This run uses the IHP SG13G2 PDK with a modified .lib file. The gates' delay, capacitance and power values were changed, so the results differ from those of the original IHP SG13G2. The other PDK files (.lef, .gds, wire RC) are unchanged.

## src/rtl/pmem_arbiter_pkg.sv

```systemverilog
// ============================================================================
// pmem_arb_pkg : shared types and width helpers for the pmem arbiter
// Rev 1.0
// ============================================================================
`default_nettype none

package pmem_arb_pkg;

    localparam int DEF_LINE_WIDTH = 256;
    localparam int DEF_BURST_LEN  = 4;
    localparam int DEF_ADDR_WIDTH = 32;

    typedef enum logic [2:0] {
        ST_IDLE = 3'd0,
        ST_I_RD = 3'd1,
        ST_D_RD = 3'd2,
        ST_D_WR = 3'd3,
        ST_RESP = 3'd4
    } state_t;

    typedef enum logic {
        SRC_I = 1'b0,
        SRC_D = 1'b1
    } src_t;

    function automatic int burst_width(input int line_width, input int burst_len);
        return line_width / burst_len;
    endfunction

    function automatic int beat_cnt_width(input int burst_len);
        return (burst_len > 1) ? $clog2(burst_len) : 1;
    endfunction

endpackage

`default_nettype wire

```

## src/rtl/pmem_arbiter_if.sv

```systemverilog
// ============================================================================
// pmem_arbiter_if : I-cache, D-cache and burst pmem signals of the arbiter
// Rev 1.0
// ============================================================================
`default_nettype none

interface pmem_arbiter_if
    import pmem_arb_pkg::*;
#(
    parameter int LINE_WIDTH = DEF_LINE_WIDTH,
    parameter int BURST_LEN  = DEF_BURST_LEN,
    parameter int ADDR_WIDTH = DEF_ADDR_WIDTH
);
    localparam int BURST_WIDTH = burst_width(LINE_WIDTH, BURST_LEN);

    logic                   i_read;
    logic [ADDR_WIDTH-1:0]  i_addr;
    logic [LINE_WIDTH-1:0]  i_rdata;
    logic                   i_resp;

    logic                   d_read;
    logic                   d_write;
    logic [ADDR_WIDTH-1:0]  d_addr;
    logic [LINE_WIDTH-1:0]  d_wdata;
    logic [LINE_WIDTH-1:0]  d_rdata;
    logic                   d_resp;

    logic                   pmem_read;
    logic                   pmem_write;
    logic [ADDR_WIDTH-1:0]  pmem_addr;
    logic [BURST_WIDTH-1:0] pmem_wdata;
    logic [BURST_WIDTH-1:0] pmem_rdata;
    logic                   pmem_resp;
    logic                   pmem_error;

    logic                   arb_error;

    // Arbiter side
    modport slave (
        input  i_read, i_addr, d_read, d_write, d_addr, d_wdata,
        input  pmem_rdata, pmem_resp, pmem_error,
        output i_rdata, i_resp, d_rdata, d_resp,
        output pmem_read, pmem_write, pmem_addr, pmem_wdata, arb_error
    );

    // Caches plus memory side
    modport master (
        output i_read, i_addr, d_read, d_write, d_addr, d_wdata,
        output pmem_rdata, pmem_resp, pmem_error,
        input  i_rdata, i_resp, d_rdata, d_resp,
        input  pmem_read, pmem_write, pmem_addr, pmem_wdata, arb_error
    );

endinterface

`default_nettype wire

```

## src/rtl/pmem_arbiter_line_burst_buf.sv

```systemverilog
// ============================================================================
// line_burst_buf : cache-line register with beat counter and beat mux/demux
// Rev 1.0
// ============================================================================
`default_nettype none

module line_burst_buf
    import pmem_arb_pkg::*;
#(
    parameter int LINE_WIDTH = DEF_LINE_WIDTH,
    parameter int BURST_LEN  = DEF_BURST_LEN
) (
    input  logic                                      clk,
    input  logic                                      rst,
    input  logic                                      load_line,
    input  logic [LINE_WIDTH-1:0]                     line_in,
    input  logic                                      take_beat,
    input  logic                                      store_beat,
    input  logic [burst_width(LINE_WIDTH, BURST_LEN)-1:0] beat_in,
    output logic [burst_width(LINE_WIDTH, BURST_LEN)-1:0] beat_out,
    output logic [LINE_WIDTH-1:0]                     line_out,
    output logic                                      last_beat
);
    localparam int BURST_WIDTH = burst_width(LINE_WIDTH, BURST_LEN);
    localparam int CNT_WIDTH   = beat_cnt_width(BURST_LEN);
    localparam logic [CNT_WIDTH-1:0] c_last_cnt = CNT_WIDTH'(BURST_LEN - 1);

    logic [CNT_WIDTH-1:0]  r_cnt;
    logic [LINE_WIDTH-1:0] r_line;

    assign last_beat = (r_cnt == c_last_cnt);
    assign beat_out  = r_line[int'(r_cnt)*BURST_WIDTH +: BURST_WIDTH];
    assign line_out  = r_line;

    // Counter wraps to zero on the final beat so the next burst starts at beat 0
    always_ff @(posedge clk) begin
        if (rst) begin
            r_cnt  <= '0;
            r_line <= '0;
        end else begin
            if (load_line) begin
                r_line <= line_in;
            end
            if (take_beat) begin
                if (store_beat) begin
                    r_line[int'(r_cnt)*BURST_WIDTH +: BURST_WIDTH] <= beat_in;
                end
                r_cnt <= last_beat ? '0 : r_cnt + 1'b1;
            end
        end
    end

endmodule

`default_nettype wire

```

## src/rtl/pmem_arbiter.sv

```systemverilog
// ============================================================================
// pmem_arbiter : shares one burst pmem port between I-cache and D-cache
// Rev 1.0
// ============================================================================
`default_nettype none

module pmem_arbiter
    import pmem_arb_pkg::*;
#(
    parameter int LINE_WIDTH = DEF_LINE_WIDTH,
    parameter int BURST_LEN  = DEF_BURST_LEN,
    parameter int ADDR_WIDTH = DEF_ADDR_WIDTH
) (
    input  logic          clk,
    input  logic          rst,
    pmem_arbiter_if.slave bus
);
    localparam int BURST_WIDTH = burst_width(LINE_WIDTH, BURST_LEN);
    localparam logic [ADDR_WIDTH-1:0] c_line_mask = ~ADDR_WIDTH'(LINE_WIDTH/8 - 1);

    state_t                 r_state, w_state_nxt;
    src_t                   r_src, r_prio, r_hold_src, w_grant_src;
    logic                   r_hold, r_pmem_read, r_pmem_write, r_arb_error;
    logic [ADDR_WIDTH-1:0]  r_addr;
    logic                   w_grant, w_i_req, w_d_req, w_in_burst;
    logic                   w_take_beat, w_last_beat, w_err_evt;
    logic [LINE_WIDTH-1:0]  w_line;
    logic [BURST_WIDTH-1:0] w_beat_out;

    // Requester just served is masked for the one IDLE cycle after RESP
    assign w_i_req = bus.i_read && !(r_hold && r_hold_src == SRC_I);
    assign w_d_req = (bus.d_read || bus.d_write) && !(r_hold && r_hold_src == SRC_D);

    assign w_in_burst  = (r_state == ST_I_RD) || (r_state == ST_D_RD) || (r_state == ST_D_WR);
    assign w_take_beat = w_in_burst && bus.pmem_resp;
    assign w_err_evt   = ((r_state == ST_IDLE) && bus.d_read && bus.d_write)
                       || (bus.pmem_resp && ((r_state == ST_IDLE) || (r_state == ST_RESP)))
                       || bus.pmem_error;

    always_comb begin
        w_state_nxt = r_state;
        w_grant     = 1'b0;
        w_grant_src = SRC_D;
        case (r_state)
            ST_IDLE: begin
                if (w_i_req || w_d_req) begin
                    w_grant = 1'b1;
                    if (w_i_req && w_d_req) begin
                        w_grant_src = r_prio;
                    end else begin
                        w_grant_src = w_d_req ? SRC_D : SRC_I;
                    end
                    if (w_grant_src == SRC_I) begin
                        w_state_nxt = ST_I_RD;
                    end else begin
                        w_state_nxt = bus.d_write ? ST_D_WR : ST_D_RD;
                    end
                end
            end
            ST_I_RD, ST_D_RD, ST_D_WR: begin
                if (bus.pmem_resp && w_last_beat) begin
                    w_state_nxt = ST_RESP;
                end
            end
            ST_RESP: w_state_nxt = ST_IDLE;
            default: w_state_nxt = ST_IDLE;
        endcase
    end

    always_ff @(posedge clk) begin
        if (rst) begin
            r_state      <= ST_IDLE;
            r_src        <= SRC_D;
            r_prio       <= SRC_D;
            r_hold       <= 1'b0;
            r_hold_src   <= SRC_D;
            r_pmem_read  <= 1'b0;
            r_pmem_write <= 1'b0;
            r_addr       <= '0;
            r_arb_error  <= 1'b0;
        end else begin
            r_state      <= w_state_nxt;
            r_pmem_read  <= (w_state_nxt == ST_I_RD) || (w_state_nxt == ST_D_RD);
            r_pmem_write <= (w_state_nxt == ST_D_WR);
            r_hold       <= (r_state == ST_RESP);
            r_hold_src   <= r_src;
            if (w_grant) begin
                r_src  <= w_grant_src;
                r_prio <= (w_grant_src == SRC_I) ? SRC_D : SRC_I;
                r_addr <= ((w_grant_src == SRC_I) ? bus.i_addr : bus.d_addr) & c_line_mask;
            end
            if (w_err_evt) begin
                r_arb_error <= 1'b1;
            end
        end
    end

    line_burst_buf #(
        .LINE_WIDTH (LINE_WIDTH),
        .BURST_LEN  (BURST_LEN)
    ) u_line_buf (
        .clk        (clk),
        .rst        (rst),
        .load_line  (w_grant && (w_state_nxt == ST_D_WR)),
        .line_in    (bus.d_wdata),
        .take_beat  (w_take_beat),
        .store_beat (r_state != ST_D_WR),
        .beat_in    (bus.pmem_rdata),
        .beat_out   (w_beat_out),
        .line_out   (w_line),
        .last_beat  (w_last_beat)
    );

    assign bus.i_resp     = (r_state == ST_RESP) && (r_src == SRC_I);
    assign bus.d_resp     = (r_state == ST_RESP) && (r_src == SRC_D);
    assign bus.i_rdata    = w_line;
    assign bus.d_rdata    = w_line;
    assign bus.pmem_read  = r_pmem_read;
    assign bus.pmem_write = r_pmem_write;
    assign bus.pmem_addr  = r_addr;
    assign bus.pmem_wdata = w_beat_out;
    assign bus.arb_error  = r_arb_error;

endmodule

`default_nettype wire

```

## src/flat_wrapper.sv

```systemverilog
// flat-port wrapper written by rule: the top's interface ports become plain ports
module pmem_arbiter_flat import pmem_arb_pkg::*;
#(
    parameter int LINE_WIDTH = DEF_LINE_WIDTH,
    parameter int BURST_LEN  = DEF_BURST_LEN,
    parameter int ADDR_WIDTH = DEF_ADDR_WIDTH
)
  (clk, rst, bus_i_read, bus_i_addr, bus_d_read, bus_d_write, bus_d_addr, bus_d_wdata, bus_pmem_rdata, bus_pmem_resp, bus_pmem_error, bus_i_rdata, bus_i_resp, bus_d_rdata, bus_d_resp, bus_pmem_read, bus_pmem_write, bus_pmem_addr, bus_pmem_wdata, bus_arb_error);
  pmem_arbiter_if #(.LINE_WIDTH(LINE_WIDTH), .BURST_LEN(BURST_LEN), .ADDR_WIDTH(ADDR_WIDTH)) bus_i ();
  input  logic clk;
  input  logic rst;
  input wire logic [$bits(bus_i.i_read)-1:0] bus_i_read;
  input wire logic [$bits(bus_i.i_addr)-1:0] bus_i_addr;
  input wire logic [$bits(bus_i.d_read)-1:0] bus_d_read;
  input wire logic [$bits(bus_i.d_write)-1:0] bus_d_write;
  input wire logic [$bits(bus_i.d_addr)-1:0] bus_d_addr;
  input wire logic [$bits(bus_i.d_wdata)-1:0] bus_d_wdata;
  input wire logic [$bits(bus_i.pmem_rdata)-1:0] bus_pmem_rdata;
  input wire logic [$bits(bus_i.pmem_resp)-1:0] bus_pmem_resp;
  input wire logic [$bits(bus_i.pmem_error)-1:0] bus_pmem_error;
  output wire logic [$bits(bus_i.i_rdata)-1:0] bus_i_rdata;
  output wire logic [$bits(bus_i.i_resp)-1:0] bus_i_resp;
  output wire logic [$bits(bus_i.d_rdata)-1:0] bus_d_rdata;
  output wire logic [$bits(bus_i.d_resp)-1:0] bus_d_resp;
  output wire logic [$bits(bus_i.pmem_read)-1:0] bus_pmem_read;
  output wire logic [$bits(bus_i.pmem_write)-1:0] bus_pmem_write;
  output wire logic [$bits(bus_i.pmem_addr)-1:0] bus_pmem_addr;
  output wire logic [$bits(bus_i.pmem_wdata)-1:0] bus_pmem_wdata;
  output wire logic [$bits(bus_i.arb_error)-1:0] bus_arb_error;
  assign bus_i.i_read = bus_i_read;
  assign bus_i.i_addr = bus_i_addr;
  assign bus_i.d_read = bus_d_read;
  assign bus_i.d_write = bus_d_write;
  assign bus_i.d_addr = bus_d_addr;
  assign bus_i.d_wdata = bus_d_wdata;
  assign bus_i.pmem_rdata = bus_pmem_rdata;
  assign bus_i.pmem_resp = bus_pmem_resp;
  assign bus_i.pmem_error = bus_pmem_error;
  assign bus_i_rdata = bus_i.i_rdata;
  assign bus_i_resp = bus_i.i_resp;
  assign bus_d_rdata = bus_i.d_rdata;
  assign bus_d_resp = bus_i.d_resp;
  assign bus_pmem_read = bus_i.pmem_read;
  assign bus_pmem_write = bus_i.pmem_write;
  assign bus_pmem_addr = bus_i.pmem_addr;
  assign bus_pmem_wdata = bus_i.pmem_wdata;
  assign bus_arb_error = bus_i.arb_error;
  pmem_arbiter #(.LINE_WIDTH(LINE_WIDTH), .BURST_LEN(BURST_LEN), .ADDR_WIDTH(ADDR_WIDTH)) u_core (.clk(clk), .rst(rst), .bus(bus_i));
endmodule
```

## config.mk

```make
export PLATFORM = ihp-sg13g2
export DESIGN_NAME = pmem_arbiter_flat
export DESIGN_NICKNAME = d
export VERILOG_FILES = /design/src/rtl/pmem_arbiter_pkg.sv /design/src/rtl/pmem_arbiter_if.sv /design/src/rtl/pmem_arbiter_line_burst_buf.sv /design/src/rtl/pmem_arbiter.sv /design/src/flat_wrapper.sv
export SDC_FILE = /design/constraint.sdc
export NUM_CORES = 1
export LEC_CHECK = 0
export ABC_AREA = 1
export BUFFER_PORTS_ARGS = -buffer_cell sg13g2_buf_2
export CORE_AREA = 20 20 325 328
export DETAILED_ROUTE_END_ITERATION = 7
export DIE_AREA = 0 0 345 348
export LIB_FILES = /design/modified/sg13g2_stdcell_typ_1p20V_25C.lib
export PLACE_DENSITY = 0.67
export SYNTH_ARGS = -nofsm -noshare
export SYNTH_HDL_FRONTEND = slang
export SYNTH_SLANG_ARGS = --single-unit
```

## constraint.sdc

```tcl
create_clock -name clk -period 3.1 [get_ports clk]
set_clock_uncertainty 0.1 [all_clocks]
set_input_delay 0.62 -clock clk [delete_from_list [all_inputs] [get_ports clk]]
set_output_delay 0.62 -clock clk [all_outputs]
set_load 0.02 [all_outputs]
```

## ihp-sg13g2_excerpts/config.mk

```make
# From ihp-sg13g2/config.mk (excerpt)
# A value set with ?= is a default, which the design's own settings replace.
export DONT_USE_CELLS += \
sg13g2_lgcp_1 \
sg13g2_sighold \
sg13g2_slgcp_1 \
sg13g2_dfrbp_2
export IO_PLACER_V ?= Metal2
export IO_PLACER_H ?= Metal3
export MIN_ROUTING_LAYER    ?= Metal2
export MAX_ROUTING_LAYER    ?= Metal5
```

## ihp-sg13g2_excerpts/tech.lef

```lef
# From ihp-sg13g2/lef/sg13g2_tech.lef (excerpt)
LAYER Metal2
  TYPE ROUTING ;
  DIRECTION VERTICAL ;
  PITCH 0.48 ;
  WIDTH 0.20 ;
END Metal2
LAYER Metal3
  TYPE ROUTING ;
  DIRECTION HORIZONTAL ;
  PITCH 0.42 ;
  WIDTH 0.20 ;
END Metal3
LAYER Metal4
  TYPE ROUTING ;
  DIRECTION VERTICAL ;
  PITCH 0.48 ;
  WIDTH 0.20 ;
END Metal4
LAYER Metal5
  TYPE ROUTING ;
  DIRECTION HORIZONTAL ;
  PITCH 0.42 ;
  WIDTH 0.20 ;
END Metal5
# From ihp-sg13g2/lef/sg13g2_stdcell.lef (excerpt)
SITE CoreSite
  CLASS CORE ;
  SIZE 0.48 BY 3.78 ;
END CoreSite
```

## ihp-sg13g2_excerpts/setRC.tcl

```tcl
# From ihp-sg13g2/setRC.tcl (excerpt)
# kohm/um and pF/um, for estimates until the routed wires are extracted.
set_layer_rc -layer Metal2 -resistance 2.53519E-03 -capacitance 1.69121E-04
set_layer_rc -layer Metal3 -resistance 1.54329E-03 -capacitance 1.82832E-04
set_layer_rc -layer Metal4 -resistance 6.31424E-04 -capacitance 1.66454E-04
set_layer_rc -layer Metal5 -resistance 6.84051E-04 -capacitance 8.57431E-05
set_wire_rc -signal -resistance 2.07259E-03 -capacitance 1.73072E-04
set_wire_rc -clock -resistance 2.48603E-03 -capacitance 1.44812E-04
```

## ihp-sg13g2_excerpts/modified/cells.lib

```liberty
/* modified .lib (not the original values) */
/* An excerpt, not the whole library; the values are the modified ones that the flow read. Cells:
   for some kinds of gate, the type with the most instances after synthesis of the first run. It
   also covers part of the worst setup path after layout of the first run. Delay tables are given
   for some arcs of that path, cut to the rows and columns near its slews and loads. Of an arc's
   conditions, only those that set its delay on the path are kept. The other tables are samples, cut
   to their first index points. Everything else is left out. */
/* /design/modified/sg13g2_stdcell_typ_1p20V_25C.lib (modified) */
library (sg13g2_stdcell_typ_1p20V_25C) {
  delay_model : table_lookup;
  capacitive_load_unit (1,pf);
  leakage_power_unit : "1pW";
  time_unit : "1ns";
  voltage_unit : "1V";
  nom_voltage : 1.2;
  power_lut_template (POWER_7x7ds1) {
    variable_1 : input_transition_time;
    variable_2 : total_output_net_capacitance;
  }
  lu_table_template (TIMING_DELAY_7x7ds1) {
    variable_1 : input_net_transition;
    variable_2 : total_output_net_capacitance;
  }
  power_lut_template (passive_POWER_7x1ds1) {
    variable_1 : input_transition_time;
  }
  cell (sg13g2_a21oi_1) {
    area : 9.072;
    cell_leakage_power : 93.8711;
    pin (Y) {
      direction : "output";
      function : "!((A1*A2)+B1)";
      max_capacitance : 0.3;
    }
    pin (A1) {
      direction : "input";
      capacitance : 0.0029235;
      rise_capacitance : 0.00289634;
      fall_capacitance : 0.00295066;
    }
    pin (A2) {
      direction : "input";
      capacitance : 0.00295801;
      rise_capacitance : 0.00300295;
      fall_capacitance : 0.00291307;
    }
    pin (B1) {
      direction : "input";
      capacitance : 0.00279194;
      rise_capacitance : 0.00286034;
      fall_capacitance : 0.00272356;
    }
  }
  cell (sg13g2_a22oi_1) {
    area : 10.8486;
    pin (Y) {
      direction : "output";
      function : "!((A1*A2)+(B1*B2))";
      max_capacitance : 0.3;
      timing () {
        related_pin : "B2";
        timing_sense : negative_unate;
        timing_type : combinational;
        when : "(A1 * !A2)";
        cell_fall (TIMING_DELAY_7x7ds1) {
          index_1 ("0.0186, 0.0966, 0.174");
          index_2 ("0.001, 0.0234");
          values ( \
            "0.0546723, 0.203043", \
            "0.0945635, 0.269262", \
            "0.117203, 0.326313" \
          );
        }
      }
    }
    pin (A1) {
      direction : "input";
      capacitance : 0.0030105;
      rise_capacitance : 0.00298815;
      fall_capacitance : 0.00303285;
    }
    pin (A2) {
      direction : "input";
      capacitance : 0.00300282;
      rise_capacitance : 0.00305265;
      fall_capacitance : 0.002953;
    }
    pin (B1) {
      direction : "input";
      capacitance : 0.00294673;
      rise_capacitance : 0.0030798;
      fall_capacitance : 0.00281368;
    }
    pin (B2) {
      direction : "input";
      capacitance : 0.00292493;
      rise_capacitance : 0.00298643;
      fall_capacitance : 0.00286344;
    }
  }
  cell (sg13g2_and3_1) {
    area : 12.7008;
    cell_leakage_power : 139.329;
    pin (X) {
      direction : "output";
      function : "(A*B*C)";
      max_capacitance : 0.3;
      timing () {
        related_pin : "A";
        timing_sense : positive_unate;
        timing_type : combinational;
        cell_rise (TIMING_DELAY_7x7ds1) {
          index_1 ("0.0186, 0.0966, 0.174");
          index_2 ("0.001, 0.0234, 0.039");
          values ( \
            "0.0961934, 0.177094, 0.224134", \
            "0.130219, 0.211665, 0.259014", \
            "0.154988, 0.238077, 0.285449" \
          );
        }
      }
    }
    pin (A) {
      direction : "input";
      capacitance : 0.00337251;
      rise_capacitance : 0.00336304;
      fall_capacitance : 0.00338196;
    }
    pin (B) {
      direction : "input";
      capacitance : 0.00334417;
      rise_capacitance : 0.00340018;
      fall_capacitance : 0.00328815;
    }
    pin (C) {
      direction : "input";
      capacitance : 0.0033549;
      rise_capacitance : 0.00342689;
      fall_capacitance : 0.00328291;
    }
  }
  cell (sg13g2_buf_1) {
    area : 7.2576;
    cell_leakage_power : 107.007;
    pin (X) {
      direction : "output";
      function : "A";
      max_capacitance : 0.3;
      internal_power () {
        related_pin : "A";
        rise_power (POWER_7x7ds1) {
          index_1 ("0.0186, 0.0966, 0.174");
          index_2 ("0.001, 0.0234");
          values ( \
            "0.00582871, 0.00624691", \
            "0.00555191, 0.00589469", \
            "0.00559066, 0.00584212" \
          );
        }
      }
    }
    pin (A) {
      direction : "input";
      capacitance : 0.00215022;
      rise_capacitance : 0.00217809;
      fall_capacitance : 0.00212235;
    }
  }
  cell (sg13g2_buf_2) {
    area : 9.072;
    pin (X) {
      direction : "output";
      function : "A";
      max_capacitance : 0.6;
      timing () {
        related_pin : "A";
        timing_sense : positive_unate;
        timing_type : combinational;
        cell_rise (TIMING_DELAY_7x7ds1) {
          index_1 ("0.0186, 0.0966, 0.174, 0.3294");
          index_2 ("0.001, 0.0468");
          values ( \
            "0.0779349, 0.175421", \
            "0.129977, 0.228965", \
            "0.163649, 0.264696", \
            "0.212381, 0.319307" \
          );
        }
      }
    }
    pin (A) {
      direction : "input";
      capacitance : 0.0024883;
      rise_capacitance : 0.00252985;
      fall_capacitance : 0.00244674;
    }
  }
  cell (sg13g2_buf_4) {
    area : 14.5152;
    pin (X) {
      direction : "output";
      function : "A";
      max_capacitance : 1.2;
      timing () {
        related_pin : "A";
        timing_sense : positive_unate;
        timing_type : combinational;
        cell_rise (TIMING_DELAY_7x7ds1) {
          index_1 ("0.174, 0.3294, 0.6408");
          index_2 ("0.001, 0.0936, 0.156");
          values ( \
            "0.197476, 0.307654, 0.368292", \
            "0.258562, 0.376199, 0.435302", \
            "0.348053, 0.477628, 0.538175" \
          );
        }
      }
    }
    pin (A) {
      direction : "input";
      capacitance : 0.00351704;
      rise_capacitance : 0.00366624;
      fall_capacitance : 0.00336785;
    }
  }
  cell (sg13g2_dfrbpq_1) {
    area : 48.9888;
    cell_leakage_power : 439.044;
    pin (Q) {
      direction : "output";
      function : "IQ";
      max_capacitance : 0.3;
      timing () {
        related_pin : "CLK";
        timing_sense : non_unate;
        timing_type : rising_edge;
        cell_rise (TIMING_DELAY_7x7ds1) {
          index_1 ("0.0186, 0.0966");
          index_2 ("0.001, 0.0234, 0.039");
          values ( \
            "0.2204, 0.312394, 0.37347", \
            "0.273375, 0.36618, 0.427419" \
          );
        }
      }
    }
    pin (CLK) {
      direction : "input";
      capacitance : 0.00288047;
      rise_capacitance : 0.00308812;
      fall_capacitance : 0.0026382;
      internal_power () {
        rise_power (passive_POWER_7x1ds1) {
          index_1 ("0.0186, 0.0966, 0.174");
          values ( \
            "0.0140294, 0.0135388, 0.0135724" \
          );
        }
      }
    }
    pin (D) {
      direction : "input";
      capacitance : 0.0014764;
      rise_capacitance : 0.00146591;
      fall_capacitance : 0.00148691;
    }
    pin (RESET_B) {
      direction : "input";
      capacitance : 0.00529013;
      rise_capacitance : 0.00530045;
      fall_capacitance : 0.00528152;
    }
    ff (IQ,IQN) {
      clear : "RESET_B'";
      clocked_on : "CLK";
      next_state : "D";
    }
  }
  cell (sg13g2_inv_1) {
    area : 5.4432;
    cell_leakage_power : 44.7323;
    pin (Y) {
      direction : "output";
      function : "!(A)";
      max_capacitance : 0.3;
    }
    pin (A) {
      direction : "input";
      capacitance : 0.00384238;
      rise_capacitance : 0.00391173;
      fall_capacitance : 0.00377305;
    }
  }
  cell (sg13g2_inv_2) {
    area : 7.2576;
    pin (Y) {
      direction : "output";
      function : "!(A)";
      max_capacitance : 0.6;
      timing () {
        related_pin : "A";
        timing_sense : negative_unate;
        timing_type : combinational;
        cell_fall (TIMING_DELAY_7x7ds1) {
          index_1 ("0.0966, 0.174, 0.3294");
          index_2 ("0.001, 0.0468");
          values ( \
            "0.0544068, 0.186426", \
            "0.0683099, 0.240392", \
            "0.0857532, 0.320983" \
          );
        }
      }
    }
    pin (A) {
      direction : "input";
      capacitance : 0.00760434;
      rise_capacitance : 0.00774038;
      fall_capacitance : 0.00746829;
    }
  }
  cell (sg13g2_nand2_1) {
    area : 7.2576;
    cell_leakage_power : 69.0588;
    pin (Y) {
      direction : "output";
      function : "!(A*B)";
      max_capacitance : 0.3;
      timing () {
        related_pin : "B";
        timing_sense : negative_unate;
        timing_type : combinational;
        cell_rise (TIMING_DELAY_7x7ds1) {
          index_1 ("0.0966, 0.174, 0.3294");
          index_2 ("0.001, 0.0234, 0.039");
          values ( \
            "0.0841009, 0.214892, 0.286601", \
            "0.10616, 0.270641, 0.350099", \
            "0.135324, 0.357985, 0.457245" \
          );
        }
      }
      internal_power () {
        related_pin : "B";
        rise_power (POWER_7x7ds1) {
          index_1 ("0.0186, 0.0966");
          index_2 ("0.001, 0.0234, 0.039");
          values ( \
            "0.00197569, 0.00212513, 0.00210013", \
            "0.00182118, 0.00198725, 0.00199251" \
          );
        }
      }
    }
    pin (A) {
      direction : "input";
      capacitance : 0.00369399;
      rise_capacitance : 0.00374738;
      fall_capacitance : 0.0036406;
    }
    pin (B) {
      direction : "input";
      capacitance : 0.00381199;
      rise_capacitance : 0.00396292;
      fall_capacitance : 0.00366106;
    }
  }
  cell (sg13g2_nor2_1) {
    area : 7.2576;
    cell_leakage_power : 45.6079;
    pin (Y) {
      direction : "output";
      function : "!(A+B)";
      max_capacitance : 0.3;
    }
    pin (A) {
      direction : "input";
      capacitance : 0.00325353;
      rise_capacitance : 0.00322303;
      fall_capacitance : 0.00328402;
    }
    pin (B) {
      direction : "input";
      capacitance : 0.00312339;
      rise_capacitance : 0.00320226;
      fall_capacitance : 0.00304451;
    }
  }
  cell (sg13g2_nor2_2) {
    area : 10.8864;
    pin (Y) {
      direction : "output";
      function : "!(A+B)";
      max_capacitance : 0.3;
      timing () {
        related_pin : "B";
        timing_sense : negative_unate;
        timing_type : combinational;
        cell_rise (TIMING_DELAY_7x7ds1) {
          index_1 ("0.0966, 0.174");
          index_2 ("0.0234, 0.039, 0.0648");
          values ( \
            "0.207858, 0.280683, 0.398167", \
            "0.252116, 0.331383, 0.452102" \
          );
        }
      }
    }
    pin (A) {
      direction : "input";
      capacitance : 0.00620955;
      rise_capacitance : 0.00616063;
      fall_capacitance : 0.00625847;
    }
    pin (B) {
      direction : "input";
      capacitance : 0.00599662;
      rise_capacitance : 0.0061537;
      fall_capacitance : 0.00583954;
    }
  }
  cell (sg13g2_o21ai_1) {
    area : 9.072;
    cell_leakage_power : 69.652;
    pin (Y) {
      direction : "output";
      function : "!((A1+A2)*B1)";
      max_capacitance : 0.3;
      timing () {
        related_pin : "A1";
        timing_sense : negative_unate;
        timing_type : combinational;
        cell_rise (TIMING_DELAY_7x7ds1) {
          index_1 ("0.0186, 0.0966, 0.174");
          index_2 ("0.001, 0.0234");
          values ( \
            "0.0768677, 0.257171", \
            "0.109651, 0.294437", \
            "0.130967, 0.32633" \
          );
        }
      }
    }
    pin (A1) {
      direction : "input";
      capacitance : 0.00394471;
      rise_capacitance : 0.00405309;
      fall_capacitance : 0.00383634;
    }
    pin (A2) {
      direction : "input";
      capacitance : 0.0039085;
      rise_capacitance : 0.00412722;
      fall_capacitance : 0.00368978;
    }
    pin (B1) {
      direction : "input";
      capacitance : 0.00375527;
      rise_capacitance : 0.00386056;
      fall_capacitance : 0.00364998;
    }
  }
  cell (sg13g2_tiehi) {
    area : 7.2576;
    cell_leakage_power : 31.3557;
    pin (L_HI) {
      direction : "output";
      function : "1";
    }
  }
}
```

(results with the modified .lib)
---- Cells and area after synthesis of the first run, for the excerpt's cell types ----
cells by type
  cell              count  area (sq um)
  inv_1             393    2139.2
  nand2_1           389    2823.2
  buf_1             353    2561.9
  dfrbpq_1          295    14451.7
  nor2_1            256    1857.9
  a21oi_1           187    1696.5
  and3_1            163    2070.2
  a22oi_1           143    1551.3
  o21ai_1           105    952.6
  buf_4             37     537.1
  buf_2             29     263.1
  nor2_2            22     239.5
  inv_2             3      21.8
  tiehi             1      7.3
  other types (16)  389    5172.9
  all cells         2765   36346.1

---- Cell delays on the worst setup path of the routed design of the first run ----
Loads are pin plus wire capacitance. Wire resistance can move a delay away from a plain table lookup.
launch
  path type ............................... reg-to-output
  clock arrival at the launching flip-flop .. 0.4011 ns
arcs
  cell      pins      edges         input wire delay (ns)  input transition (ns)  load capacitance (pF)  cell delay (ns)
  dfrbpq_1  CLK to Q  rise to rise  0.0000                 0.0356                 0.0255                 0.3320
  inv_2     A to Y    rise to fall  0.0004                 0.1541                 0.0213                 0.1361
  nor2_2    B to Y    fall to rise  0.0001                 0.1001                 0.0255                 0.2194
  buf_4     A to X    rise to rise  0.0006                 0.1956                 0.0944                 0.3165
  buf_2     A to X    rise to rise  0.0026                 0.1490                 0.0443                 0.2469
  buf_1     A to X    rise to rise  0.0009                 0.1398                 0.0118                 0.1763
  a22oi_1   B2 to Y   rise to fall  0.0001                 0.0822                 0.0062                 0.1266
  nand2_1   B to Y    fall to rise  0.0000                 0.1124                 0.0044                 0.1093
  buf_2     A to X    rise to rise  0.0000                 0.0778                 0.0245                 0.1678
end of the path
  arrival ................................. 2.2372 ns
  required time ........................... 2.3800 ns
  path slack .............................. 0.1428 ns

(results with the modified .lib)
==> metrics.md, run 1 <==
| Metric | Value |
|---|---|
| Yosys warnings | 1 |
| Fin crit share | 95.4% |
| Synth area leader | dfrbpq_1 |
| Total Power | between 15 and 20 mW |
| Status | completed |
| CTS root buf | buf_16 |
| Initial Util | 39.4% |
| Crit path DAT | approximately 2.2 ns |
| Startpoint types | flip-flop |
| Well Taps | 0 |
| Overall routing resource usage | between 10% and 20% |
| Final core occ | 52.7% |
| Nets | approximately 4400 |
| Area share of the largest cell type after synthesis | between 30% and 40% |
| Layout area overhead | 33.7% |
| Initial DRC count | between 1500 and 2000 |
| Setup-failing EPs final | 0 |
| Core Rows | 80 |
| Clk sinks | just under 300 |
| RSZ-0062 raised after global routing | yes |
| Drt total wl | between 100 and 150 mm |
| Post-Syn Area | ~36000 um2 |
| Clk slew on worst S/H paths | approximately 0.040 ns |
| DIE AREA | about 120000 um2 |
| Htree depth | 3 |
| Top-level I/O count | 1004 |
| Max stage delay on crit path | 0.33 ns |
| Finished Cell Area | 48600 um2 |
| Max-slew headroom | 85.7% |
| Worst slew pin tran | approximately 0.36 ns |
| Diode count | 0 |
| Synth Instances | 2765 |
| Critical R2R Launch | u_core.r_state[0] |
| Mean routed wirelength per cell | 35.0 um |
| Max Slew Vio Count | 0 |
| Critical Path, Cell by Cell | inv_2 -> nor2_2 -> buf_4 -> buf_2 -> buf_1 -> a22oi_1 -> nand2_1 -> buf_2 |
| MaxCap Viol Count | 0 |
| Drt pass-1 iters | 5 |
| Crit. Startpoint | u_core.u_line_buf.r_cnt[1] |
| Synth top area cells | dfrbpq_1 (40%), nand2_1 (7.8%), buf_1 (7.0%), inv_1 (5.9%), and3_1 (5.7%) |
| Syn_area_per_cell | 13.1 um2 |
| CP max-delay cell | dfrbpq_1 |
| Synth Register Bits | ~300 |
| TritonCTS clock tree | built |
| Leading cell types by count after synthesis | inv_1 (393), nand2_1 (389), buf_1 (353), dfrbpq_1 (295), nor2_1 (256) |
| Area of the core | 92200 um2 |
| Final routed DRC violation total | 0 |
| Clk buf depth | 3 |
| Skew-Pair Late Insertion Delay | 0.40 ns |
| Worst Path Max Fanout | 8 |
| Count leader, synth | inv_1 |
| Leak Pwr | approximately 1900 nW |
| Total CTS buffers | between 40 and 50 |
| Gpl congestion | between 0.6 and 0.7 |
| CP required | roughly 2.4 ns |
| Top delay family on crit path | buffers and inverters |
| Max-fanout violation count | 0 |
| Via/cell ratio | around 5.4 |
| Power Density | roughly 330 nW/um2 |
| VDD IR max | between 0.006 and 0.007 V |
| Hold Crit Class | reg -> reg |
| Post-Route Setup TNS | 0 ns |
| GRT overflow | 0 |
| Global-route wire length before repair | around 190 mm |
| Fmax | between 0.3 and 0.4 GHz |
| Main synth FF type | dfrbpq_1 |
| Tmin final | between 2 and 3 ns |
| Placed Area | about 46000 um2 |
| Antenna violations before repair | 0 |
| Crit path capture type | output pin |
| Crit-path most repeated cell | buf_2 |
| Critical Setup Path Class | reg -> out |
| Netlist cell types | 30 |
| Seq/Total Area, Yosys | 39.8% |
| Port Buffer Count | between 900 and 1000 |
| HPWL Detailed | around 120 mm |
| Chip width | ~350 um |
| Vias in the first global route | roughly 21000 |
| Final ANT Viol Nets | 0 |
| Share of layout cells above drive strength 1 | between 30 and 40% |
| HP Start | u_core.bus.pmem_addr[30] |
| CP bufs+invs | 5 |
| Via count | roughly 22000 |
| Count of final hold-check violations | 0 |
| Die outline height | around 350 um |
| Largest net degree at the start of global routing | 9 |
| Hold-fix buffers, CTS | 0 |
## layer usage
metal	global-route usage, %	vias up	routed length (um)
Metal1	-	10900	-
Metal2	34.2	10200	69000
Metal3	24.0	782	63400
Metal4	0.905	10	7530
Metal5	0.0830	-	213
## worst register-to-register path, stage by stage, from the launching register on
cell	delay, ns
dfrbpq_1	0.31
nor2_2	0.17
nor3_2	0.28
inv_4	0.12
a21oi_2	0.14
nand2_1	0.14
buf_4	0.20
buf_4	0.18
buf_8	0.13
buf_1	0.23
buf_1	0.23
nor2_1	0.12
a21oi_1	0.11
nand2_2	0.10
and3_1	0.12
## where the power goes
group | switching, mW | internal, mW
logic | 2.49 | 1.74
registers | 0.570 | 7.53
clock network | 1.25 | 2.34
## cells in the final DEF, fill, tap and decap left out, drive strengths merged
master     n
buf     1394
nand2    515
inv      397
dfrbpq   295
tiehi    295
nor2     278
and3     195
a21oi    189
a22oi    143
o21ai    105
nor2b     98
nor3      68
and2      12
a221oi     8
tielo      5
nand4      2
nand2b     2
nand3      1
## registers in the layout (all words and copies together), names as in the netlist
register,count
u_core.bus.pmem_addr,27
u_core.bus.pmem_write,1
u_core.r_src,1
u_core.u_line_buf.line_out,256
u_core.r_hold_src,1
u_core.bus.arb_error,1
u_core.u_line_buf.r_cnt,2
u_core.r_state,3
u_core.r_prio,1
u_core.r_hold,1
u_core.bus.pmem_read,1
## cell families after synthesis
logic type | after synthesis | synth area share (%)
flip-flops | 295 | 39.8
other | 2 | 0.0399
AND/OR/NAND/NOR | 1171 | 29.3
AO/OA/AOI/OAI | 445 | 12.0
buffers and inverters | 852 | 18.9
## per-stage QoR
stage                     instances  worst slack (ns)  hold WS, ns
after global routing           4002           -0.0487        0.356
final                          4002             0.143        0.398
after floorplan                3063             0.470        0.387
after detailed placement       3949            -0.228        0.367
after global placement         3947           -0.0213        0.367
after CTS                      3999           -0.0670        0.349
## timing repair
item / 4_1_cts / 5_1_grt
resized for setup: 8 / 18
pin swaps: 1 / 4
setup endpoints to repair: 40 / 67
endpoints found under the hold margin: 0 / 0
setup buffers: 0 / 3
## path summary, 6_finish.rpt
| path | slack, ns | cells past startpoint | end |
|---|---|---|---|
| max | 0.14 | 8 | bus_pmem_wdata[4] |
| min | 0.40 | 2 | u_core.bus.pmem_addr[30] |
| min reg2reg | 0.40 | 2 | u_core.bus.pmem_addr[30] |
| max reg2reg | 0.26 | 14 | u_core.u_line_buf.line_out[241] |
## final cells by class
class	count	area (um2)
Fill cell	5504	43600
Multi-Input combinational cell	1616	15000
Sequential cell	295	14500
Timing Repair Buffer	1344	12600
Clock buffer	50	2230
Tie cell	300	2180
Inverter	397	2170
No activity file was read; power rests on OpenSTA's default activity.
==> run 2, diff against run 1 <==
--- a/config.mk
+++ b/config.mk
@@ -5,13 +5,12 @@
 export SDC_FILE = /design/constraint.sdc
 export NUM_CORES = 1
 export LEC_CHECK = 0
-export ABC_AREA = 1
 export BUFFER_PORTS_ARGS = -buffer_cell sg13g2_buf_2
-export CORE_AREA = 20 20 325 328
+export CORE_MARGIN = 20
+export CORE_UTILIZATION = 54
 export DETAILED_ROUTE_END_ITERATION = 7
-export DIE_AREA = 0 0 345 348
 export LIB_FILES = /design/modified/sg13g2_stdcell_typ_1p20V_25C.lib
-export PLACE_DENSITY = 0.67
+export PLACE_DENSITY = 0.83
 export SYNTH_ARGS = -nofsm -noshare
 export SYNTH_HDL_FRONTEND = slang
 export SYNTH_SLANG_ARGS = --single-unit
(results with the modified .lib)
==> metrics.md, run 2 <==
| Metric | Value |
|---|---|
| Status | completed (unchanged) |
| Post-Syn Area | 49900 um2 (was 36400 um2) |
| Initial DRC count | 2125 (was 1586) |
| Clk sinks | 295 (unchanged) |
| Drt total wl | 154 mm (was 140 mm) |
| CTS root buf | buf_16 (unchanged) |
| Hold Crit Class | reg -> reg (unchanged) |
| Leak Pwr | 1530 nW (was 1860 nW) |
| Mux cell area share after synthesis | 4.99% (was 0%) |
| VDD IR max | 0.0141 V (was 0.00624 V) |
| Fin worst setup slack | 0.230 ns (was 0.143 ns) |
| Count leader, synth | buf_1 (was inv_1) |
| DP Cell Count | 4249 (was 3949) |
| Post-Route Setup TNS | 0 ns (unchanged) |
| R2r worst-path depth | 8 (was 14) |
| R2R Setup Slk | 0.29 ns (was 0.26 ns) |
| Power Density | 312 nW/um2 (was 328 nW/um2) |
| Skew-Pair Late Insertion Delay | 0.40 ns (about the same) |
| Startpoint types | flip-flop (unchanged) |
| Critical R2R Launch | u_core.r_state[0] (unchanged) |
| Critical Setup Path Class | reg -> out (unchanged) |
| MaxCap Viol Count | 0 (unchanged) |
| Final ANT Viol Nets | 0 (unchanged) |
| TritonCTS clock tree | built (unchanged) |
| Fin cells | 4301 (was 4002) |
| Area share of the largest cell type after synthesis | 28.9% (was 39.8%) |
| Synth Instances | 2967 (was 2765) |
| Hold-fix buffers, CTS | 0 (unchanged) |
| Gpl congestion | 0.659 (was 0.670) |
| Clk buf depth | 3 (unchanged) |
| Syn_area_per_cell | 16.8 um2 (was 13.1 um2) |
| Top-level I/O count | 1004 (unchanged) |
| RR Endpoint | u_core.u_line_buf.line_out[36] (was u_core.u_line_buf.line_out[241]) |
| Commonest non-fill, non-tap cell in the layout | buf_2 (unchanged) |
| Via/cell ratio | 6.20 (was 5.45) |
| Diode count | 0 (unchanged) |
| Multi-input gate area | 26700 um2 (was 15000 um2) |
| Worst Path Max Fanout | 8 (unchanged) |
| Max Slew Vio Count | 0 (unchanged) |
| Largest net degree at the start of global routing | 9 (unchanged) |
| Max reg flops | 256 (unchanged) |
| Main synth FF type | dfrbpq_1 (unchanged) |
| Well Taps | 0 (unchanged) |
| Worst slew pin tran | 0.596 ns (was 0.359 ns) |
| Fillers | 4424 (was 5504) |
| Synth Register Bits | 295 (unchanged) |
| Register area | 14500 um2 (unchanged) |
| Synth area leader | dfrbpq_1 (unchanged) |
| Setup-failing EPs final | 0 (unchanged) |
| Count of final hold-check violations | 0 (unchanged) |
| Xor/xnor cell area share of the yosys netlist | 0.116% (was 0%) |
| Clk slew on worst S/H paths | 0.04 ns (about the same) |
| RSZ-0062 raised after global routing | no (was yes) |
| Yosys warnings | 1 (unchanged) |
| Drt pass-1 iters | 5 (unchanged) |
| CP max-delay cell | dfrbpq_1 (unchanged) |
| Critical Path, Cell by Cell | buf_2 -> buf_2 -> buf_2 -> mux4_1 -> buf_2 (was inv_2 -> nor2_2 -> buf_4 -> buf_2 -> buf_1 -> a22oi_1 -> nand2_1 -> buf_2) |
| Chip width | 344 um (was 345 um) |
| Max-slew headroom | 76.2% (was 85.7%) |
| Fmax | 0.348 GHz (was 0.338 GHz) |
| Die outline height | 344 um (was 348 um) |
| Fin crit share | 92.6% (was 95.4%) |
| Vias in the first global route | 26300 (was 21300) |
| Most frequent cells in the layout | buf_2 (1108), buf_1 (386), dfrbpq_1 (295), tiehi (295), o21ai_1 (286) (was buf_2 (1043), inv_1 (393), nand2_1 (388)) |
| Post-synthesis simple-gate area fraction | 30.4% (was 29.3%) |
| Total CTS buffers | 46 (unchanged) |
| Largest family of logic cells by synthesized area | simple AND/OR/NAND/NOR gates (unchanged) |
| Crit-path most repeated cell | buf_2 (unchanged) |
| Max stage delay on crit path | 0.41 ns (was 0.33 ns) |
| Metal2 wire length | 76.3 mm (was 69.0 mm) |
| Metal3 wire length | 67.9 mm (was 63.4 mm) |
| GRT overflow | 0 (unchanged) |
| Crit path capture type | output pin (unchanged) |
| Share of layout cells above drive strength 1 | 48.3% (was 35.5%) |
| Nets | 4690 (was 4391) |
| Wire length on Metal4 | 9.75 mm (was 7.53 mm) |
| Tmin final | 2.87 ns (was 2.96 ns) |
| Crit path DAT | 2.15 ns (was 2.24 ns) |
| Netlist cell types | 38 (was 30) |
| Crit. Startpoint | u_core.u_line_buf.r_cnt[1] (unchanged) |
| DP Worst Slack | 0.00553 ns (was -0.228 ns) |
| Layout area overhead | 21.0% (was 33.7%) |
| Initial Util | 55.0% (was 39.4%) |
| Area of the core | 90700 um2 (was 92200 um2) |
| Synth top area cells | dfrbpq_1 (29%), nor4_2 (11%), nor3_2 (8.4%), buf_8 (8.0%), a21oi_2 (7.4%) (was dfrbpq_1 (40%), nand2_1 (7.8%), buf_1 (7.0%), inv_1 (5.9%), and3_1 (5.7%)) |
| Seq/Total Area, Yosys | 28.9% (was 39.8%) |
| Leading cell types by count after synthesis | buf_1 (306), dfrbpq_1 (295), o21ai_1 (286), a21oi_1 (263), nand2b_1 (260) (was inv_1 (393), nand2_1 (389), buf_1 (353), dfrbpq_1 (295), nor2_1 (256)) |
| Antenna violations before repair | 0 (unchanged) |
| Core Rows | 79 (was 80) |
| Final routed DRC violation total | 0 (unchanged) |
| CP Capture Point | bus_pmem_wdata[32] (was bus_pmem_wdata[4]) |
| Max-fanout violation count | 0 (unchanged) |
| DIE AREA | 118000 um2 (was 120000 um2) |
| Mean routed wirelength per cell | 35.8 um (was 35.0 um) |
| Htree depth | 3 (unchanged) |
| HPWL Detailed | 127 mm (was 118 mm) |
| Port Buffer Count | 988 (unchanged) |
| Overall routing resource usage | 16.0% (was 14.6%) |
| Complex-gate fraction of the synthesized area | 18.1% (was 12.0%) |
| Via count | 26700 (was 21800) |
| Global-route wire length before repair | 216 mm (was 190 mm) |
| CP required | 2.38 ns (about the same) |
run 2: cell count changes after synthesis, moves of 117 or more:
cell	previous run	this run
nand2_2	126	2
o21ai_1	105	286
nand2b_1	2	260
a21oi_2	2	256
buf_8	13	169
nand2_1	389	28
nor2_1	256	11
nor3_2	1	257
a22oi_1	143	26
or2_1	0	203
and3_1	163	1
nor4_2	0	256
inv_1	393	68
run 2: where the power goes:
part / switching (mW) / internal [mW] / total (mW)
combinational: 3.90 / 3.01 / 6.90
clock: 1.27 / 2.34 / 3.62
sequential: 0.627 / 7.70 / 8.33
run 2: how the worst min path moves through the flow:
stage	from	slack [ns]	cells after the start	endpoint
finish	u_core.bus.pmem_addr[26]	0.33	2	u_core.bus.pmem_addr[26]
global route	u_core.bus.pmem_addr[11]	0.35	2	u_core.bus.pmem_addr[11]
CTS	u_core.bus.pmem_addr[20]	0.33	2	u_core.bus.pmem_addr[20]
detailed placement	u_core.bus.pmem_addr[20]	0.31	2	u_core.bus.pmem_addr[20]
global placement	u_core.bus.pmem_addr[11]	0.31	2	u_core.bus.pmem_addr[11]
floorplan	u_core.r_prio	0.36	2	u_core.r_prio
run 2: through the flow:
stage	util (%)	hold slack [ns]	power, mW	area [um2]
detailed placement	64.1	0.311	15.2	58200
finish	66.6	0.326	18.9	60400
CTS	66.6	0.325	18.8	60400
global route	66.6	0.351	19.4	60400
global placement	64.1	0.306	15.0	58200
floorplan	-	0.358	13.3	52100
run 2: layer usage:
| metal | vias to the layer above | part of all wire (%) | global-route usage (%) |
|---|---|---|---|
| Metal2 | 12500 | 50 | 39.6 |
| Metal3 | 1241 | 44 | 25.1 |
| Metal4 | 23 | 6.3 | 0.956 |
| Metal5 | - | 0.069 | 0 |
| Metal1 | 12900 | - | - |
run 2: logic make-up after synthesis:
group / Yosys count
AND/OR/NAND/NOR: 1101
flip-flops: 295
buffers and inverters: 664
other: 2
multiplexers: 67
AO/OA/AOI/OAI: 834
XOR/XNOR: 4
run 2: critical path, delay by kind of cell, from the launching register on:
kind / cells / cell delay (ns)
buffers and inverters: 4 / 1.14
muxes: 1 / 0.20
DFF: 1 / 0.41
run 2: repair_timing:
| action | CTS | global route |
|---|---|---|
| gates resized for setup | 0 | 2 |
| setup buffers | 0 | 2 |
| endpoints found under the setup margin | 0 | 8 |
run 2: area by class of cell:
cell class                      count  share of cell area, %
Inverter                           68                  0.612
Sequential cell                   295                   23.9
Timing Repair Buffer             1582                   23.9
Clock buffer                       50                   3.69
Multi-Input combinational cell   2006                   44.3
Tie cell                          300                   3.60
==> run 3, diff against run 2 <==
--- a/config.mk
+++ b/config.mk
@@ -6,7 +6,7 @@
 export NUM_CORES = 1
 export LEC_CHECK = 0
 export BUFFER_PORTS_ARGS = -buffer_cell sg13g2_buf_2
-export CORE_MARGIN = 20
+export CORE_MARGIN = 22
 export CORE_UTILIZATION = 54
 export DETAILED_ROUTE_END_ITERATION = 7
 export LIB_FILES = /design/modified/sg13g2_stdcell_typ_1p20V_25C.lib
(results with the modified .lib)
==> metrics.md, run 3 (synthesis results as in run 2) <==
| Metric | Value |
|---|---|
| Largest net degree at the start of global routing | 9 (unchanged) |
| Setup-failing EPs final | 0 (unchanged) |
| Worst slew pin tran | 0.662 ns (was 0.596 ns) |
| Status | completed (unchanged) |
| Total Power | 18.8 mW (was 18.9 mW) |
| Initial Util | 54.4% (was 55.0%) |
| MaxCap Viol Count | 0 (unchanged) |
| DIE AREA | 121000 um2 (was 118000 um2) |
| Critical Setup Path Class | reg -> out (unchanged) |
| Clk sinks | 295 (unchanged) |
| HPWL Detailed | 129 mm (was 127 mm) |
| Fillers | 4432 (was 4424) |
| Max Slew Vio Count | 0 (unchanged) |
| Final ANT Viol Nets | 0 (unchanged) |
| Crit path DAT | 2.17 ns (was 2.15 ns) |
| Power Density | 312 nW/um2 (about the same) |
| Core Rows | 80 (was 79) |
| Antenna violations before repair | 0 (unchanged) |
| Fmax | 0.346 GHz (was 0.348 GHz) |
| Final routed DRC violation total | 0 (unchanged) |
| Drt pass-1 iters | 5 (unchanged) |
| Register area | 14500 um2 (unchanged) |
| Skew-Pair Late Insertion Delay | 0.41 ns (was 0.40 ns) |
| Fin worst setup slack | 0.210 ns (was 0.230 ns) |
| R2R Setup Slk | 0.30 ns (was 0.29 ns) |
| Startpoint types | flip-flop (unchanged) |
| Global-route wire length before repair | 219 mm (was 216 mm) |
| Leak Pwr | 1580 nW (was 1530 nW) |
| Initial DRC count | 1928 (was 2125) |
| Clk slew on worst S/H paths | 0.04 ns (about the same) |
| Max reg flops | 256 (unchanged) |
| Clk buf depth | 3 (unchanged) |
| Via count | 26600 (was 26700) |
| RSZ-0062 raised after global routing | no (unchanged) |
| Multi-input gate area | 26700 um2 (unchanged) |
| Port Buffer Count | 988 (unchanged) |
| Hold Crit Class | reg -> reg (unchanged) |
| Tmin final | 2.89 ns (was 2.87 ns) |
| Final core occ | 65.7% (was 66.6%) |
| Max-fanout violation count | 0 (unchanged) |
| Count of final hold-check violations | 0 (unchanged) |
| Max-slew headroom | 73.6% (was 76.2%) |
| VDD IR max | 0.00662 V (was 0.0141 V) |
| Nets | 4674 (was 4690) |
| Mean routed wirelength per cell | 36.2 um (was 35.8 um) |
| Crit path capture type | output pin (unchanged) |
| Chip width | 348 um (was 344 um) |
| CTS root buf | buf_16 (unchanged) |
| Most frequent cells in the layout | buf_2 (1118), buf_1 (365), dfrbpq_1 (295), tiehi (295), o21ai_1 (286) (was buf_2 (1108), buf_1 (386), dfrbpq_1 (295), tiehi (295), o21ai_1 (286)) |
| TritonCTS clock tree | built (unchanged) |
| CP required | 2.38 ns (about the same) |
| Via/cell ratio | 6.21 (was 6.20) |
| Worst Path Max Fanout | 8 (unchanged) |
| Vias in the first global route | 26500 (was 26300) |
| Overall routing resource usage | 15.9% (was 16.0%) |
| Fin crit share | 93.2% (was 92.6%) |
| Share of layout cells above drive strength 1 | 48.6% (was 48.3%) |
| Top-level I/O count | 1004 (unchanged) |
| Gpl congestion | 0.701 (was 0.659) |
| Drt total wl | 155 mm (was 154 mm) |
| GRT overflow | 0 (unchanged) |
| Layout area overhead | 20.8% (was 21.0%) |
| Die outline height | 348 um (was 344 um) |
| Total CTS buffers | 46 (unchanged) |
| Well Taps | 0 (unchanged) |
| DP Worst Slack | -0.152 ns (was 0.00553 ns) |
| Hold-fix buffers, CTS | 0 (unchanged) |
| Commonest non-fill, non-tap cell in the layout | buf_2 (unchanged) |
| Diode count | 0 (unchanged) |
| Htree depth | 3 (unchanged) |
| Area of the core | 91900 um2 (was 90700 um2) |
-- run 3: timing repair --
action,CTS,global route
endpoints found under the hold margin,0,0
setup buffers,0,0
pin swaps,0,0
resized for setup,1,4
setup endpoints to repair,7,16
-- run 3: layer usage --
metal | routed length [um] | global-route usage (%) | share of wire [%] | vias to the layer above
Metal5 | 57 | 0 | 0.037 | -
Metal4 | 10500 | 1.69 | 6.8 | 10
Metal3 | 69800 | 25.5 | 45 | 1153
Metal2 | 74900 | 38.0 | 48 | 12600
Metal1 | - | - | - | 12900
-- run 3: critical path, stage by stage, from the launching register on --
cell and delay [ns]:
dfrbpq_1 0.40, buf_2 0.42, buf_1 0.46, mux4_1 0.32
buf_2 0.16
-- run 3: stage by stage --
step	cells	hold WS, ns	setup TNS, ns	area (um2)
2_1_floorplan	3265	0.358	0	52100
3_3_place_gp	4227	0.307	0	58100
3_5_place_dp	4235	0.313	-0.902	58100
4_1_cts	4285	0.327	0	60300
5_1_grt	4285	0.351	0	60400
6_report	4285	0.328	0	60400
-- run 3: area by class of cell --
class | instances | share of cell area [%]
Multi-Input combinational cell | 2006 | 44.3
Tie cell | 300 | 3.61
Inverter | 68 | 0.613
Sequential cell | 295 | 23.9
Clock buffer | 50 | 3.70
Timing Repair Buffer | 1566 | 23.8
-- run 3: power by group --
part / switching (mW) / internal, mW
sequential: 0.613 / 7.70
combinational: 3.92 / 3.00
clock: 1.27 / 2.34
total: 5.80 / 13.1
-- run 3: path summary, 6_finish.rpt --
| kind | from | end | depth (start not counted) |
|---|---|---|---|
| worst max-delay path | u_core.u_line_buf.r_cnt[0] | bus_pmem_wdata[51] | 4 |
| worst min-delay path | u_core.bus.pmem_addr[24] | u_core.bus.pmem_addr[24] | 2 |
| worst max register to register | u_core.u_line_buf.r_cnt[1] | u_core.u_line_buf.line_out[90] | 8 |
| worst min register to register | u_core.bus.pmem_addr[24] | u_core.bus.pmem_addr[24] | 2 |
